### src/rtl/bus_request_controller_if.sv
// Handshake bundle between a bus device, its request controller and the arbiter.
// The master modport is the device/arbiter side; the slave modport is the controller.
interface bus_request_controller_if #(
    parameter int BURST_WIDTH = 4
);
    logic                   start;
    logic [BURST_WIDTH-1:0] burst_length;
    logic                   busy;
    logic                   request;
    logic                   grant;
    logic                   beat_valid;
    logic                   beat_ready;
    logic [BURST_WIDTH-1:0] beat_index;
    logic                   done;
    logic                   preempted;
    logic                   timeout;

    modport master (
        output start, burst_length, grant, beat_ready,
        input  busy, request, beat_valid, beat_index, done, preempted, timeout
    );

    modport slave (
        input  start, burst_length, grant, beat_ready,
        output busy, request, beat_valid, beat_index, done, preempted, timeout
    );
endinterface

### src/rtl/bus_request_controller.sv
// Per-master front end to the bus arbiter: turns a burst command into a held request,
// tracks beats, resumes after preemption, gives up on grant timeout and backs off afterwards.
module bus_request_controller #(
    parameter int BURST_WIDTH     = 4,
    parameter int HOLD_OFF_CYCLES = 2,
    parameter int GRANT_TIMEOUT   = 16
) (
    input logic                     clock,
    input logic                     reset,
    bus_request_controller_if.slave bus
);

    localparam int WAIT_W     = (GRANT_TIMEOUT > 0) ? $clog2(GRANT_TIMEOUT + 1) : 1;
    localparam int HOLD_W     = (HOLD_OFF_CYCLES > 1) ? $clog2(HOLD_OFF_CYCLES) : 1;
    localparam int HOLD_LAST_I = (HOLD_OFF_CYCLES > 0) ? HOLD_OFF_CYCLES - 1 : 0;

    localparam logic [WAIT_W-1:0]      WAIT_LIMIT = WAIT_W'(GRANT_TIMEOUT);
    localparam logic [HOLD_W-1:0]      HOLD_LAST  = HOLD_W'(HOLD_LAST_I);
    localparam logic [BURST_WIDTH-1:0] BEAT_ONE   = BURST_WIDTH'(1);
    localparam logic [WAIT_W-1:0]      WAIT_ONE   = WAIT_W'(1);
    localparam logic [HOLD_W-1:0]      HOLD_ONE   = HOLD_W'(1);

    typedef enum logic [1:0] {
        S_IDLE,
        S_REQUEST,
        S_OWN,
        S_HOLD_OFF
    } state_e;

    state_e                 state_q,      state_d;
    logic [BURST_WIDTH-1:0] beat_index_q, beat_index_d;
    logic [BURST_WIDTH-1:0] last_idx_q,   last_idx_d;
    logic [WAIT_W-1:0]      wait_q,       wait_d;
    logic [HOLD_W-1:0]      hold_q,       hold_d;
    logic                   request_q,    request_d;
    logic                   busy_q,       busy_d;
    logic                   done_q,       done_d;
    logic                   preempted_q,  preempted_d;
    logic                   timeout_q,    timeout_d;
    logic [WAIT_W-1:0]      wait_inc;

    assign wait_inc = wait_q + WAIT_ONE;

    always_comb begin
        // NOTE: every variable gets a default before the case so no path can infer a latch.
        state_d      = state_q;
        beat_index_d = beat_index_q;
        last_idx_d   = last_idx_q;
        wait_d       = wait_q;
        hold_d       = hold_q;
        done_d       = 1'b0;
        preempted_d  = 1'b0;
        timeout_d    = 1'b0;

        case (state_q)
            S_IDLE: begin
                if (bus.start) begin
                    // A zero length is a single-beat burst, so the last index is 0 either way.
                    last_idx_d   = (bus.burst_length == '0) ? '0 : bus.burst_length - BEAT_ONE;
                    beat_index_d = '0;
                    wait_d       = '0;
                    state_d      = S_REQUEST;
                end
            end

            S_REQUEST: begin
                if (bus.grant) begin
                    state_d = S_OWN;
                end else if (GRANT_TIMEOUT > 0) begin
                    if (wait_inc == WAIT_LIMIT) begin
                        timeout_d = 1'b1;
                        hold_d    = '0;
                        state_d   = S_HOLD_OFF;
                    end else begin
                        wait_d = wait_inc;
                    end
                end
            end

            S_OWN: begin
                if (!bus.grant) begin
                    // Beat position is kept so the burst resumes where it was cut off.
                    preempted_d = 1'b1;
                    wait_d      = '0;
                    state_d     = S_REQUEST;
                end else if (bus.beat_ready) begin
                    if (beat_index_q == last_idx_q) begin
                        beat_index_d = '0;
                        done_d       = 1'b1;
                        hold_d       = '0;
                        state_d      = S_HOLD_OFF;
                    end else begin
                        beat_index_d = beat_index_q + BEAT_ONE;
                    end
                end
            end

            S_HOLD_OFF: begin
                if (hold_q == HOLD_LAST) begin
                    state_d = S_IDLE;
                end else begin
                    hold_d = hold_q + HOLD_ONE;
                end
            end

            default: state_d = S_IDLE;
        endcase

        request_d = (state_d == S_REQUEST) || (state_d == S_OWN);
        busy_d    = (state_d != S_IDLE);
    end

    always_ff @(posedge clock) begin
        // NOTE: sequential state uses non-blocking assignments so all flops update together.
        if (!reset) begin
            state_q      <= S_IDLE;
            beat_index_q <= '0;
            last_idx_q   <= '0;
            wait_q       <= '0;
            hold_q       <= '0;
            request_q    <= 1'b0;
            busy_q       <= 1'b0;
            done_q       <= 1'b0;
            preempted_q  <= 1'b0;
            timeout_q    <= 1'b0;
        end else begin
            state_q      <= state_d;
            beat_index_q <= beat_index_d;
            last_idx_q   <= last_idx_d;
            wait_q       <= wait_d;
            hold_q       <= hold_d;
            request_q    <= request_d;
            busy_q       <= busy_d;
            done_q       <= done_d;
            preempted_q  <= preempted_d;
            timeout_q    <= timeout_d;
        end
    end

    assign bus.request    = request_q;
    assign bus.busy       = busy_q;
    assign bus.beat_valid = (state_q == S_OWN) && bus.grant;
    assign bus.beat_index = beat_index_q;
    assign bus.done       = done_q;
    assign bus.preempted  = preempted_q;
    assign bus.timeout    = timeout_q;

    pulses_exclusive: assert property (@(posedge clock) disable iff (!reset)
        $onehot0({done_q, preempted_q, timeout_q}));

    valid_needs_request: assert property (@(posedge clock) disable iff (!reset)
        bus.beat_valid |-> request_q);

endmodule

### src/flat_wrapper.sv
// flat-port wrapper written by rule: the top's interface ports become plain ports
module bus_request_controller_flat 
#(
    parameter int BURST_WIDTH     = 4,
    parameter int HOLD_OFF_CYCLES = 2,
    parameter int GRANT_TIMEOUT   = 16
)
  (clock, reset, bus_start, bus_burst_length, bus_grant, bus_beat_ready, bus_busy, bus_request, bus_beat_valid, bus_beat_index, bus_done, bus_preempted, bus_timeout);
  bus_request_controller_if #(.BURST_WIDTH(BURST_WIDTH)) bus_i ();
  input logic clock;
  input logic reset;
  input wire logic [$bits(bus_i.start)-1:0] bus_start;
  input wire logic [$bits(bus_i.burst_length)-1:0] bus_burst_length;
  input wire logic [$bits(bus_i.grant)-1:0] bus_grant;
  input wire logic [$bits(bus_i.beat_ready)-1:0] bus_beat_ready;
  output wire logic [$bits(bus_i.busy)-1:0] bus_busy;
  output wire logic [$bits(bus_i.request)-1:0] bus_request;
  output wire logic [$bits(bus_i.beat_valid)-1:0] bus_beat_valid;
  output wire logic [$bits(bus_i.beat_index)-1:0] bus_beat_index;
  output wire logic [$bits(bus_i.done)-1:0] bus_done;
  output wire logic [$bits(bus_i.preempted)-1:0] bus_preempted;
  output wire logic [$bits(bus_i.timeout)-1:0] bus_timeout;
  assign bus_i.start = bus_start;
  assign bus_i.burst_length = bus_burst_length;
  assign bus_i.grant = bus_grant;
  assign bus_i.beat_ready = bus_beat_ready;
  assign bus_busy = bus_i.busy;
  assign bus_request = bus_i.request;
  assign bus_beat_valid = bus_i.beat_valid;
  assign bus_beat_index = bus_i.beat_index;
  assign bus_done = bus_i.done;
  assign bus_preempted = bus_i.preempted;
  assign bus_timeout = bus_i.timeout;
  bus_request_controller #(.BURST_WIDTH(BURST_WIDTH), .HOLD_OFF_CYCLES(HOLD_OFF_CYCLES), .GRANT_TIMEOUT(GRANT_TIMEOUT)) u_core (.clock(clock), .reset(reset), .bus(bus_i));
endmodule
### config.mk
export PLATFORM = asap7
export DESIGN_NAME = bus_request_controller_flat
export DESIGN_NICKNAME = d
export VERILOG_FILES = /design/src/rtl/bus_request_controller_if.sv /design/src/rtl/bus_request_controller.sv /design/src/flat_wrapper.sv
export SDC_FILE = /design/constraint.sdc
export NUM_CORES = 1
export LEC_CHECK = 0
export ABC_AREA = 1
export BUFFER_PORTS_ARGS = -buffer_cell BUFx2_ASAP7_75t_R
export CAP_MARGIN = 10
export CELL_PAD_IN_SITES_DETAIL_PLACEMENT = 0
export CELL_PAD_IN_SITES_GLOBAL_PLACEMENT = 1
export CORE_MARGIN = 2
export CORE_UTILIZATION = 25
export CORNER = TC
export CTS_BUF_LIST = BUFx16f_ASAP7_75t_R
export CTS_CLUSTER_DIAMETER = 30
export DETAILED_ROUTE_END_ITERATION = 8
export HOLD_SLACK_MARGIN = 5.0
export MAX_ROUTING_LAYER = M5
export PLACE_DENSITY_LB_ADDON = 0.1
export SYNTH_ARGS = -nofsm -noshare
export SYNTH_HDL_FRONTEND = slang
export SYNTH_SLANG_ARGS = --single-unit
### constraint.sdc
# times in ps, capacitances in fF
create_clock -name clock -period 300 [get_ports clock]
set_input_delay 60 -clock clock [delete_from_list [all_inputs] [get_ports clock]]
set_output_delay 60 -clock clock [all_outputs]
set_load 1 [all_outputs]
==> out/summary.txt, run 1 <==
Outcome: completed
Number of input and output port buffers inserted: 18
Final hold violations: 0
Post-Route Utilization: 32.4%
Global route total overflow: 0
Number of flip-flops and latches in the synthesized netlist: 21
Routed WL per cell: 1.45 um
Count of synthesis-stage warnings from yosys: 1
Critical path endpoint: u_core.bus.beat_index[3]
CTS buffer count: 3
Routed via count divided by cell count: 5.20
Number of distinct library cells after synthesis: 27
Fill cell count: 343
Leakage component of the power: 20.2 nW
Ant. Diodes: 0
Crit path DAT: 310 ps
Total Wirelength: 353 um
Critical setup path kind: flop to flop
Share of synthesized flip-flops with an asynchronous set or reset: 0%
Number of gates resized after cts: 0
Critical Path End Type: flop
Number of cells on the worst reg-to-reg path: 9
Minimum setup slack among reg-to-reg paths: 17 ps
Synth Net Count: 165
Drt pass-1 iters: 4
Total Neg Setup Slack: 0 ps
Number of pins with negative max-slew slack in the final report: 0
Timing startpoint of the critical path: u_core.state_q[1]
Number of DRC violations after detailed routing: 0
Worst Hold Class: input port to flop
Post-Syn Area per Cell: 0.123 sq um
Post-detail-place hpwl: 300 um
Clk Latency, worst-skew pair: 38 ps
Top_reg_cell synth: DFFHQNx1_ASAP7_75t_R
Synth area leaders: DFFHQNx1_ASAP7_75t_R 32%, AOI21x1_ASAP7_75t_R 6.7%, NAND2x1_ASAP7_75t_R 6.4%
Peak fanout along the critical path: 6
Capture point of the worst reg-to-reg path: u_core.bus.beat_index[3]
Hold Buf Count CTS: 0
Number of global-route vias before repair: 1252
DRC marker count from the first detailed-route iteration: 24
IO Pins: 19
Timing-limited maximum frequency: 3530 MHz
Layout-stage area growth over the synthesis result: 22.6%
Final period utilization: 94.3%
Post-synthesis cell count: 156
H-tree Lvls: 1
Worst path required time: 327 ps
Worst-Margin Slew: 86.8 ps
# setup viols final: 0
Reg-to-reg critical path startpoint: u_core.state_q[1]
Leading cell type in the layout, fill and taps excluded: INVx1_ASAP7_75t_R
Sort of element at the start of the critical path: flop
Routed vias: 1263
Layout Skew: 2.06 ps
Share of synthesized area occupied by flip-flops and latches: 31.9%
Number of buffers inserted by post-CTS setup repair: 0
Maximum number of pins on one net before global-route repair: 12
Post-route antenna net violation count: 0
Num Clock Sinks: 21
Headroom to the max-slew limit: 72.9%
Proportion of layout cells with a drive suffix above 1: 30.9%
Global-route wire length before repair: 592 um
Final critical-path required period: 283 ps
RSZ-0062 raised after global routing: false
GRT Total Usage: 3.67%
Die span in x: 12.8 um
Overall die height: 12.8 um
Maximum Capacitance Violations: 0
Maximum vdd ir drop: 4070 uV
Clock tree from TritonCTS: built
Non-filler cells in the finished layout: 243
Initial Utilization: 26.4%
Cell type contributing the most total cell area after synthesis: DFFHQNx1_ASAP7_75t_R
Count of nets after finishing: 191
Count of standard-cell rows: 31
Buffer cell driving the clock tree root: BUFx16f_ASAP7_75t_R
Placer congestion estimate: 0.557
Most frequent cells in the layout: 27 x INVx1_ASAP7_75t_R, 21 x DFFHQNx1_ASAP7_75t_R, 18 x BUFx2_ASAP7_75t_R
Area share of the largest cell type after synthesis: 31.9%
Netlist area before placement: 19.2 sq um
Hold Path Stages: 2
Clock slew seen by the registers of the worst setup and hold paths: 11 ps
DIE AREA: 163 sq um
Power density over the cells: 11100 mW/mm^2
Buffers from clock root to sink, at most: 2
Core Region: 72.8 sq um
Placed Instances: 239
==> cell type report <==
type | count | area, sq um | area share [%]
inverter | 31 | 1.46 | 6.19
clock buffer | 3 | 0.962 | 4.09
tap | 62 | 1.81 | 7.68
sequential | 21 | 6.12 | 26.0
timing repair buffer | 23 | 1.75 | 7.43
multi-input combinational | 102 | 11.4 | 48.4
clock inverter | 1 | 0.0437 | 0.186
==> worst max-delay path, stage by stage (launching register included) <==
cell and delay, ps:
DFFHQNx1_ASAP7_75t_R 78, INVx3_ASAP7_75t_R 21, NAND2x1_ASAP7_75t_R 19, NOR2x2_ASAP7_75t_R 20, NAND2x1_ASAP7_75t_R 13, NAND2x1_ASAP7_75t_R 16, NAND2x1_ASAP7_75t_R 17, OR3x1_ASAP7_75t_R 34
XOR2x2_ASAP7_75t_R 36, AND2x4_ASAP7_75t_R 18
==> where the power goes <==
part	internal [mW]	total, mW	switching (mW)
sequential	0.0913	0.0974	0.00610
combinational	0.0263	0.0611	0.0347
clock	0.0699	0.103	0.0327
==> metal layers <==
layer	track usage, %	vias up	wire (um)
M1	-	545	-
M5	1.19	0	16
M6	-	0	0
M3	5.21	35	159
M2	6.26	665	159
M7	-	-	0
M4	1.13	18	17
==> synth_stat cells (4+ instances only) <==
cell type	n
INVx1_ASAP7_75t_R	26
DFFHQNx1_ASAP7_75t_R	21
NAND2x1_ASAP7_75t_R	14
AO21x1_ASAP7_75t_R	11
AOI21x1_ASAP7_75t_R	11
AND3x1_ASAP7_75t_R	8
NOR2x1_ASAP7_75t_R	8
OAI21x1_ASAP7_75t_R	8
OA21x2_ASAP7_75t_R	7
XOR2x2_ASAP7_75t_R	6
NAND3x1_ASAP7_75t_R	5
OR3x1_ASAP7_75t_R	4
==> flip-flops by register name (all words and copies together), names as in the netlist <==
name,flops
u_core.last_idx_q,4
u_core.bus.preempted,1
u_core.bus.done,1
u_core.hold_q,1
u_core.bus.beat_index,4
u_core.bus.timeout,1
u_core.wait_q,5
u_core.bus.request,1
u_core.bus.busy,1
u_core.state_q,2
==> through the flow <==
step                cell area [sq um]  setup WS [ps]  hold WS (ps)  power [mW]
floorplan                        19.2           29.7          62.8       0.150
global placement                 22.5           21.5          67.0       0.162
detailed placement               22.5           14.9          67.0       0.162
CTS                              23.5           15.4          47.5       0.263
global route                     23.5           5.16          48.4       0.269
finish                           23.5           17.0          48.6       0.261
==> cell families (layout without fill, tap and decap cells) <==
group                  count (synthesis)  count (layout)  synth area share [%]
AND/OR/NAND/NOR                       53              53                  29.1
AO/OA/AOI/OAI                         39              39                  21.7
buffers and inverters                 33              58                  8.73
flip-flops                            21              21                  31.9
XOR/XNOR                              10              10                  8.58
==> worst min path at each step <==
stage / from / to / slack (ps)
CTS: bus_beat_ready / u_core.bus.done / 48
global route: bus_beat_ready / u_core.bus.done / 48
finish: bus_beat_ready / u_core.bus.done / 49
global placement: u_core.wait_q[4] / u_core.wait_q[4] / 67
floorplan: bus_beat_ready / u_core.bus.done / 63
detailed placement: u_core.wait_q[4] / u_core.wait_q[4] / 67
Power figures use the tool's default switching activity.
==> run 2, diff against run 1 <==
Clock period 300 ps to 230 ps, I/O delays scaled along.
==> out/summary.txt, run 2 (synthesis results as in run 1) <==
Total Neg Setup Slack: -146 ps
Ant. Diodes: 0
# setup viols final: 14
Routed vias: 1384
Top register by number of flip-flops: u_core.wait_q
Number of global-route vias before repair: 1389
Die span in x: 12.8 um
Total Wirelength: 397 um
Minimum setup slack after placement: -34.5 ps
Flip-flop count of the largest register, all copies and words added: 5
Area of all placed cells without fillers: 27.9 sq um
Outcome: finished with violations
Post-detail-place hpwl: 329 um
Routed via count divided by cell count: 5.03
Initial Utilization: 26.4%
DRC marker count from the first detailed-route iteration: 19
Count of nets after finishing: 223
Violated checks: negative setup slack
Worst path required time: 264 ps
Placer congestion estimate: 0.573
Slack of the critical path: -19.8 ps
Worst hold-check slack: 36.0 ps
Global route total overflow: 0
Sort of element at the start of the critical path: flop
Num Clock Sinks: 21
GRT Total Usage: 4.09%
Crit path DAT: 283 ps
Buffer cell driving the clock tree root: BUFx16f_ASAP7_75t_R
Routed WL per cell: 1.44 um
Number of input and output port buffers inserted: 18
Drt pass-1 iters: 2
DIE AREA: 163 sq um
Final critical-path required period: 250 ps
Worst-Margin Slew: 63.8 ps
Clk Latency, worst-skew pair: 38 ps
Final period utilization: 109%
Leakage component of the power: 27.9 nW
Critical Path End Type: flop
Final hold violations: 0
Most frequent cells in the layout: 29 x BUFx3_ASAP7_75t_R, 26 x INVx1_ASAP7_75t_R, 19 x DFFHQNx1_ASAP7_75t_R
RSZ-0062 raised after global routing: true
IO Pins: 19
Count of standard-cell rows: 31
H-tree Lvls: 1
Power density over the cells: 13400 mW/mm^2
Global-route wire length before repair: 649 um
Number of DRC violations after detailed routing: 0
Buffers from clock root to sink, at most: 2
Hold Buf Count CTS: 0
CTS buffer count: 3
Clock tree from TritonCTS: built
Leading cell type in the layout, fill and taps excluded: BUFx3_ASAP7_75t_R
Timing-limited maximum frequency: 4000 MHz
Maximum vdd ir drop: 3490 uV
Proportion of layout cells with a drive suffix above 1: 46.9%
Post-route antenna net violation count: 0
Number of pins with negative max-slew slack in the final report: 0
Maximum number of pins on one net before global-route repair: 12
Overall die height: 12.8 um
Maximum Capacitance Violations: 0
Peak fanout along the critical path: 6
Minimum setup slack among reg-to-reg paths: -20 ps
Clock slew seen by the registers of the worst setup and hold paths: 11 ps
Worst Hold Class: input port to flop
Layout Skew: 1.78 ps
Placement Cell Area: 24.9 sq um
Headroom to the max-slew limit: 80.1%
Layout-stage area growth over the synthesis result: 45.1%
Critical setup path kind: flop to flop
Core Region: 72.8 sq um
==> run 2: path summary, 6_finish.rpt <==
check                         start              endpoint  depth (start not counted)
hold reg to reg   u_core.state_q[1]  u_core.bus.preempted                          2
setup / recovery  u_core.state_q[1]    u_core.bus.request                         10
setup reg to reg  u_core.state_q[1]    u_core.bus.request                         10
hold / removal       bus_beat_ready       u_core.bus.done                          2
==> run 2: metal layers <==
| layer | track usage [%] | wire length (um) | share of wire [%] |
|---|---|---|---|
| M7 | - | 0 | 0 |
| M6 | - | 0 | 0 |
| M5 | 1.63 | 24 | 6.0 |
| M4 | 1.18 | 20 | 5.0 |
| M3 | 5.86 | 179 | 45 |
| M2 | 6.71 | 172 | 43 |
==> run 2: area by class of cell <==
class / instances / area (sq um)
clock buffers: 3 / 0.962
fillers: 392 / 44.9
flip-flops and latches: 21 / 6.15
clock inverters: 1 / 0.0437
inverters: 31 / 1.52
repair buffers: 55 / 5.09
well taps: 62 / 1.81
multi-input cells: 102 / 12.3
==> run 2: metrics by stage <==
step | power [mW] | util, % | cells
detailed placement | 0.229 | 34.3 | 263
finish | 0.374 | 38.3 | 275
CTS | 0.374 | 37.7 | 274
floorplan | 0.196 | - | 156
global route | 0.386 | 38.3 | 275
global placement | 0.229 | 34.3 | 263
==> run 2: power breakdown <==
part,total (mW),internal (mW),switching [mW]
clock network,0.135,0.0912,0.0438
registers,0.125,0.119,0.00531
logic,0.114,0.0548,0.0595
total,0.374,0.265,0.109
==> run 2: critical path, cell delays in order, from the launching register on <==
cell and delay, ps:
DFFHQNx2_ASAP7_75t_R 63, BUFx6f_ASAP7_75t_R 24, NOR2x2_ASAP7_75t_R 12, AND2x4_ASAP7_75t_R 19
AO21x2_ASAP7_75t_R 29, INVx2_ASAP7_75t_R 10, OAI21x1_ASAP7_75t_R 12, AOI21x1_ASAP7_75t_R 15
BUFx6f_ASAP7_75t_R 23, NOR2x2_ASAP7_75t_R 11, OA21x2_ASAP7_75t_R 26
==> run 2: repair_timing <==
| action | CTS | global route |
|---|---|---|
| pin swaps | 20 | 9 |
| setup buffers | 7 | 1 |
| endpoints found under the setup margin | 14 | 15 |
| gates resized for setup | 10 | 8 |
==> run 3, diff against run 2 <==
Settings changed: CORE_UTILIZATION 25 to 41.
==> out/summary.txt, run 3 (synthesis results as in run 1) <==
Total Wirelength: 357 um
Number of pins with negative max-slew slack in the final report: 0
Clock tree from TritonCTS: built
Core Region: 43.7 sq um
Buffers from clock root to sink, at most: 2
Clock slew seen by the registers of the worst setup and hold paths: 11 ps
Global route total overflow: 0
Buffer cell driving the clock tree root: BUFx16f_ASAP7_75t_R
Layout Skew: 1.46 ps
Reg-to-reg critical path startpoint: u_core.state_q[1]
Final hold violations: 0
Number of DRC violations after detailed routing: 0
Final period utilization: 108%
Flip-flop count of the largest register, all copies and words added: 5
Leading cell type in the layout, fill and taps excluded: BUFx3_ASAP7_75t_R
Drt pass-1 iters: 2
Number of global-route vias before repair: 1423
Number of input and output port buffers inserted: 18
Hold EP: u_core.bus.done
Crit path DAT: 282 ps
Most frequent cells in the layout: 34 x BUFx3_ASAP7_75t_R, 27 x INVx1_ASAP7_75t_R, 20 x DFFHQNx1_ASAP7_75t_R
Power density over the cells: 13700 mW/mm^2
Outcome: finished with violations
Worst path required time: 264 ps
Count of nets after finishing: 226
Sort of element at the start of the critical path: flop
Routed vias: 1408
Number of cells on the worst reg-to-reg path: 10
Initial Utilization: 43.9%
Count of standard-cell rows: 24
Total Neg Setup Slack: -154 ps
Hold Buf Count CTS: 0
Global-route wire length before repair: 630 um
Maximum vdd ir drop: 3710 uV
Post-detail-place hpwl: 292 um
DRC marker count from the first detailed-route iteration: 31
GRT Total Usage: 5.12%
Clk Latency, worst-skew pair: 37 ps
Capture point of the worst reg-to-reg path: u_core.bus.request
Fill cell count: 243
Layout-stage area growth over the synthesis result: 39.9%
Headroom to the max-slew limit: 80.9%
Routed via count divided by cell count: 5.33
Critical Path End Type: flop
Num Clock Sinks: 21
Maximum number of pins on one net before global-route repair: 12
Final critical-path required period: 248 ps
Proportion of layout cells with a drive suffix above 1: 44.9%
Timing-limited maximum frequency: 4030 MHz
Peak fanout along the critical path: 6
RSZ-0062 raised after global routing: true
Critical setup path kind: flop to flop
Worst Hold Class: input port to flop
Leakage component of the power: 27.2 nW
Timing startpoint of the critical path: u_core.state_q[1]
DIE AREA: 118 sq um
Maximum Capacitance Violations: 0
Ant. Diodes: 0
Hold Path Stages: 2
Minimum setup slack among reg-to-reg paths: -18 ps
Die span in x: 10.8 um
Total power after layout: 0.368 mW
Startpoint of the most critical hold path: bus_beat_ready
Placer congestion estimate: 0.575
IO Pins: 19
Slack of the critical path: -18.0 ps
Routed WL per cell: 1.35 um
# setup viols final: 14
Overall die height: 10.8 um
Top register by number of flip-flops: u_core.wait_q
Violated checks: negative setup slack
H-tree Lvls: 1
Worst-Margin Slew: 61.1 ps
CTS buffer count: 3
Post-route antenna net violation count: 0
-- run 3: cell count changes in the layout (fill, tap and decap cells not counted), moves of 3 or more --
cell | before | now
BUFx3_ASAP7_75t_R | 29 | 34
NAND3x1_ASAP7_75t_R | 0 | 5
NAND3x2_ASAP7_75t_R | 5 | 0
BUFx6f_ASAP7_75t_R | 9 | 6
-- run 3: power breakdown --
group	switching [mW]	total (mW)	internal [mW]
clock network	0.0428	0.134	0.0912
logic	0.0544	0.110	0.0551
registers	0.00543	0.125	0.119
total	0.103	0.368	0.265
-- run 3: cell type report --
cell class,count,area (sq um),share of cell area (%)
multi-input cells,102,11.7,43.5
flip-flops and latches,21,6.14,22.8
repair buffers,58,5.16,19.2
inverters,31,1.47,5.48
well taps,48,1.40,5.21
clock buffers,3,0.962,3.58
clock inverters,1,0.0437,0.163
-- run 3: how the worst max path moves through the flow --
| stage | end | slack (ps) | depth (start not counted) |
|---|---|---|---|
| floorplan | u_core.bus.beat_index[3] | -34 | 9 |
| global placement | u_core.bus.beat_index[3] | -26 | 9 |
| detailed placement | u_core.bus.beat_index[3] | -28 | 9 |
| CTS | u_core.bus.request | -17 | 10 |
| global route | u_core.bus.beat_index[3] | -26 | 9 |
| finish | u_core.bus.request | -18 | 10 |
-- run 3: critical path, cell delays in order, from the launching register on --
cell	delay, ps
DFFHQNx2_ASAP7_75t_R	65
BUFx6f_ASAP7_75t_R	24
NOR2x2_ASAP7_75t_R	10
AND2x4_ASAP7_75t_R	20
AO21x2_ASAP7_75t_R	29
INVx2_ASAP7_75t_R	10
OAI21x1_ASAP7_75t_R	11
AOI21x1_ASAP7_75t_R	15
BUFx6f_ASAP7_75t_R	23
NOR2x2_ASAP7_75t_R	11
OA21x2_ASAP7_75t_R	26
-- run 3: repair_timing --
item                                    in CTS  in global routing
endpoints found under the setup margin      14                 15
hold endpoints to repair                     0                  0
pin swaps                                   16                 17
gates resized for setup                      5                  1
cloned                                       0                  0
setup buffers                                9                  2
-- run 3: metrics by stage --
step	utilization, %	hold slack (ps)	setup slack [ps]	cell area, sq um	std cells
detailed placement	56.0	74.7	-28.3	24.5	249
finish	61.4	37.1	-18.0	26.9	264
global route	61.4	36.9	-26.3	26.9	264
global placement	56.0	74.2	-26.0	24.5	249
floorplan	-	48.8	-34.3	19.3	156
CTS	60.9	35.0	-16.8	26.6	262
-- run 3: layer usage --
metal  part of all wire, %  track usage [%]  vias to the layer above  wire length, um
M1                       -                -                      614                -
M2                      45             8.89                      742              159
M3                      46             7.51                       42              165
M4                     6.2             1.53                       10               22
M5                     2.8             1.19                        0               10
M6                       0                -                        0                0
M7                       0                -                        -                0
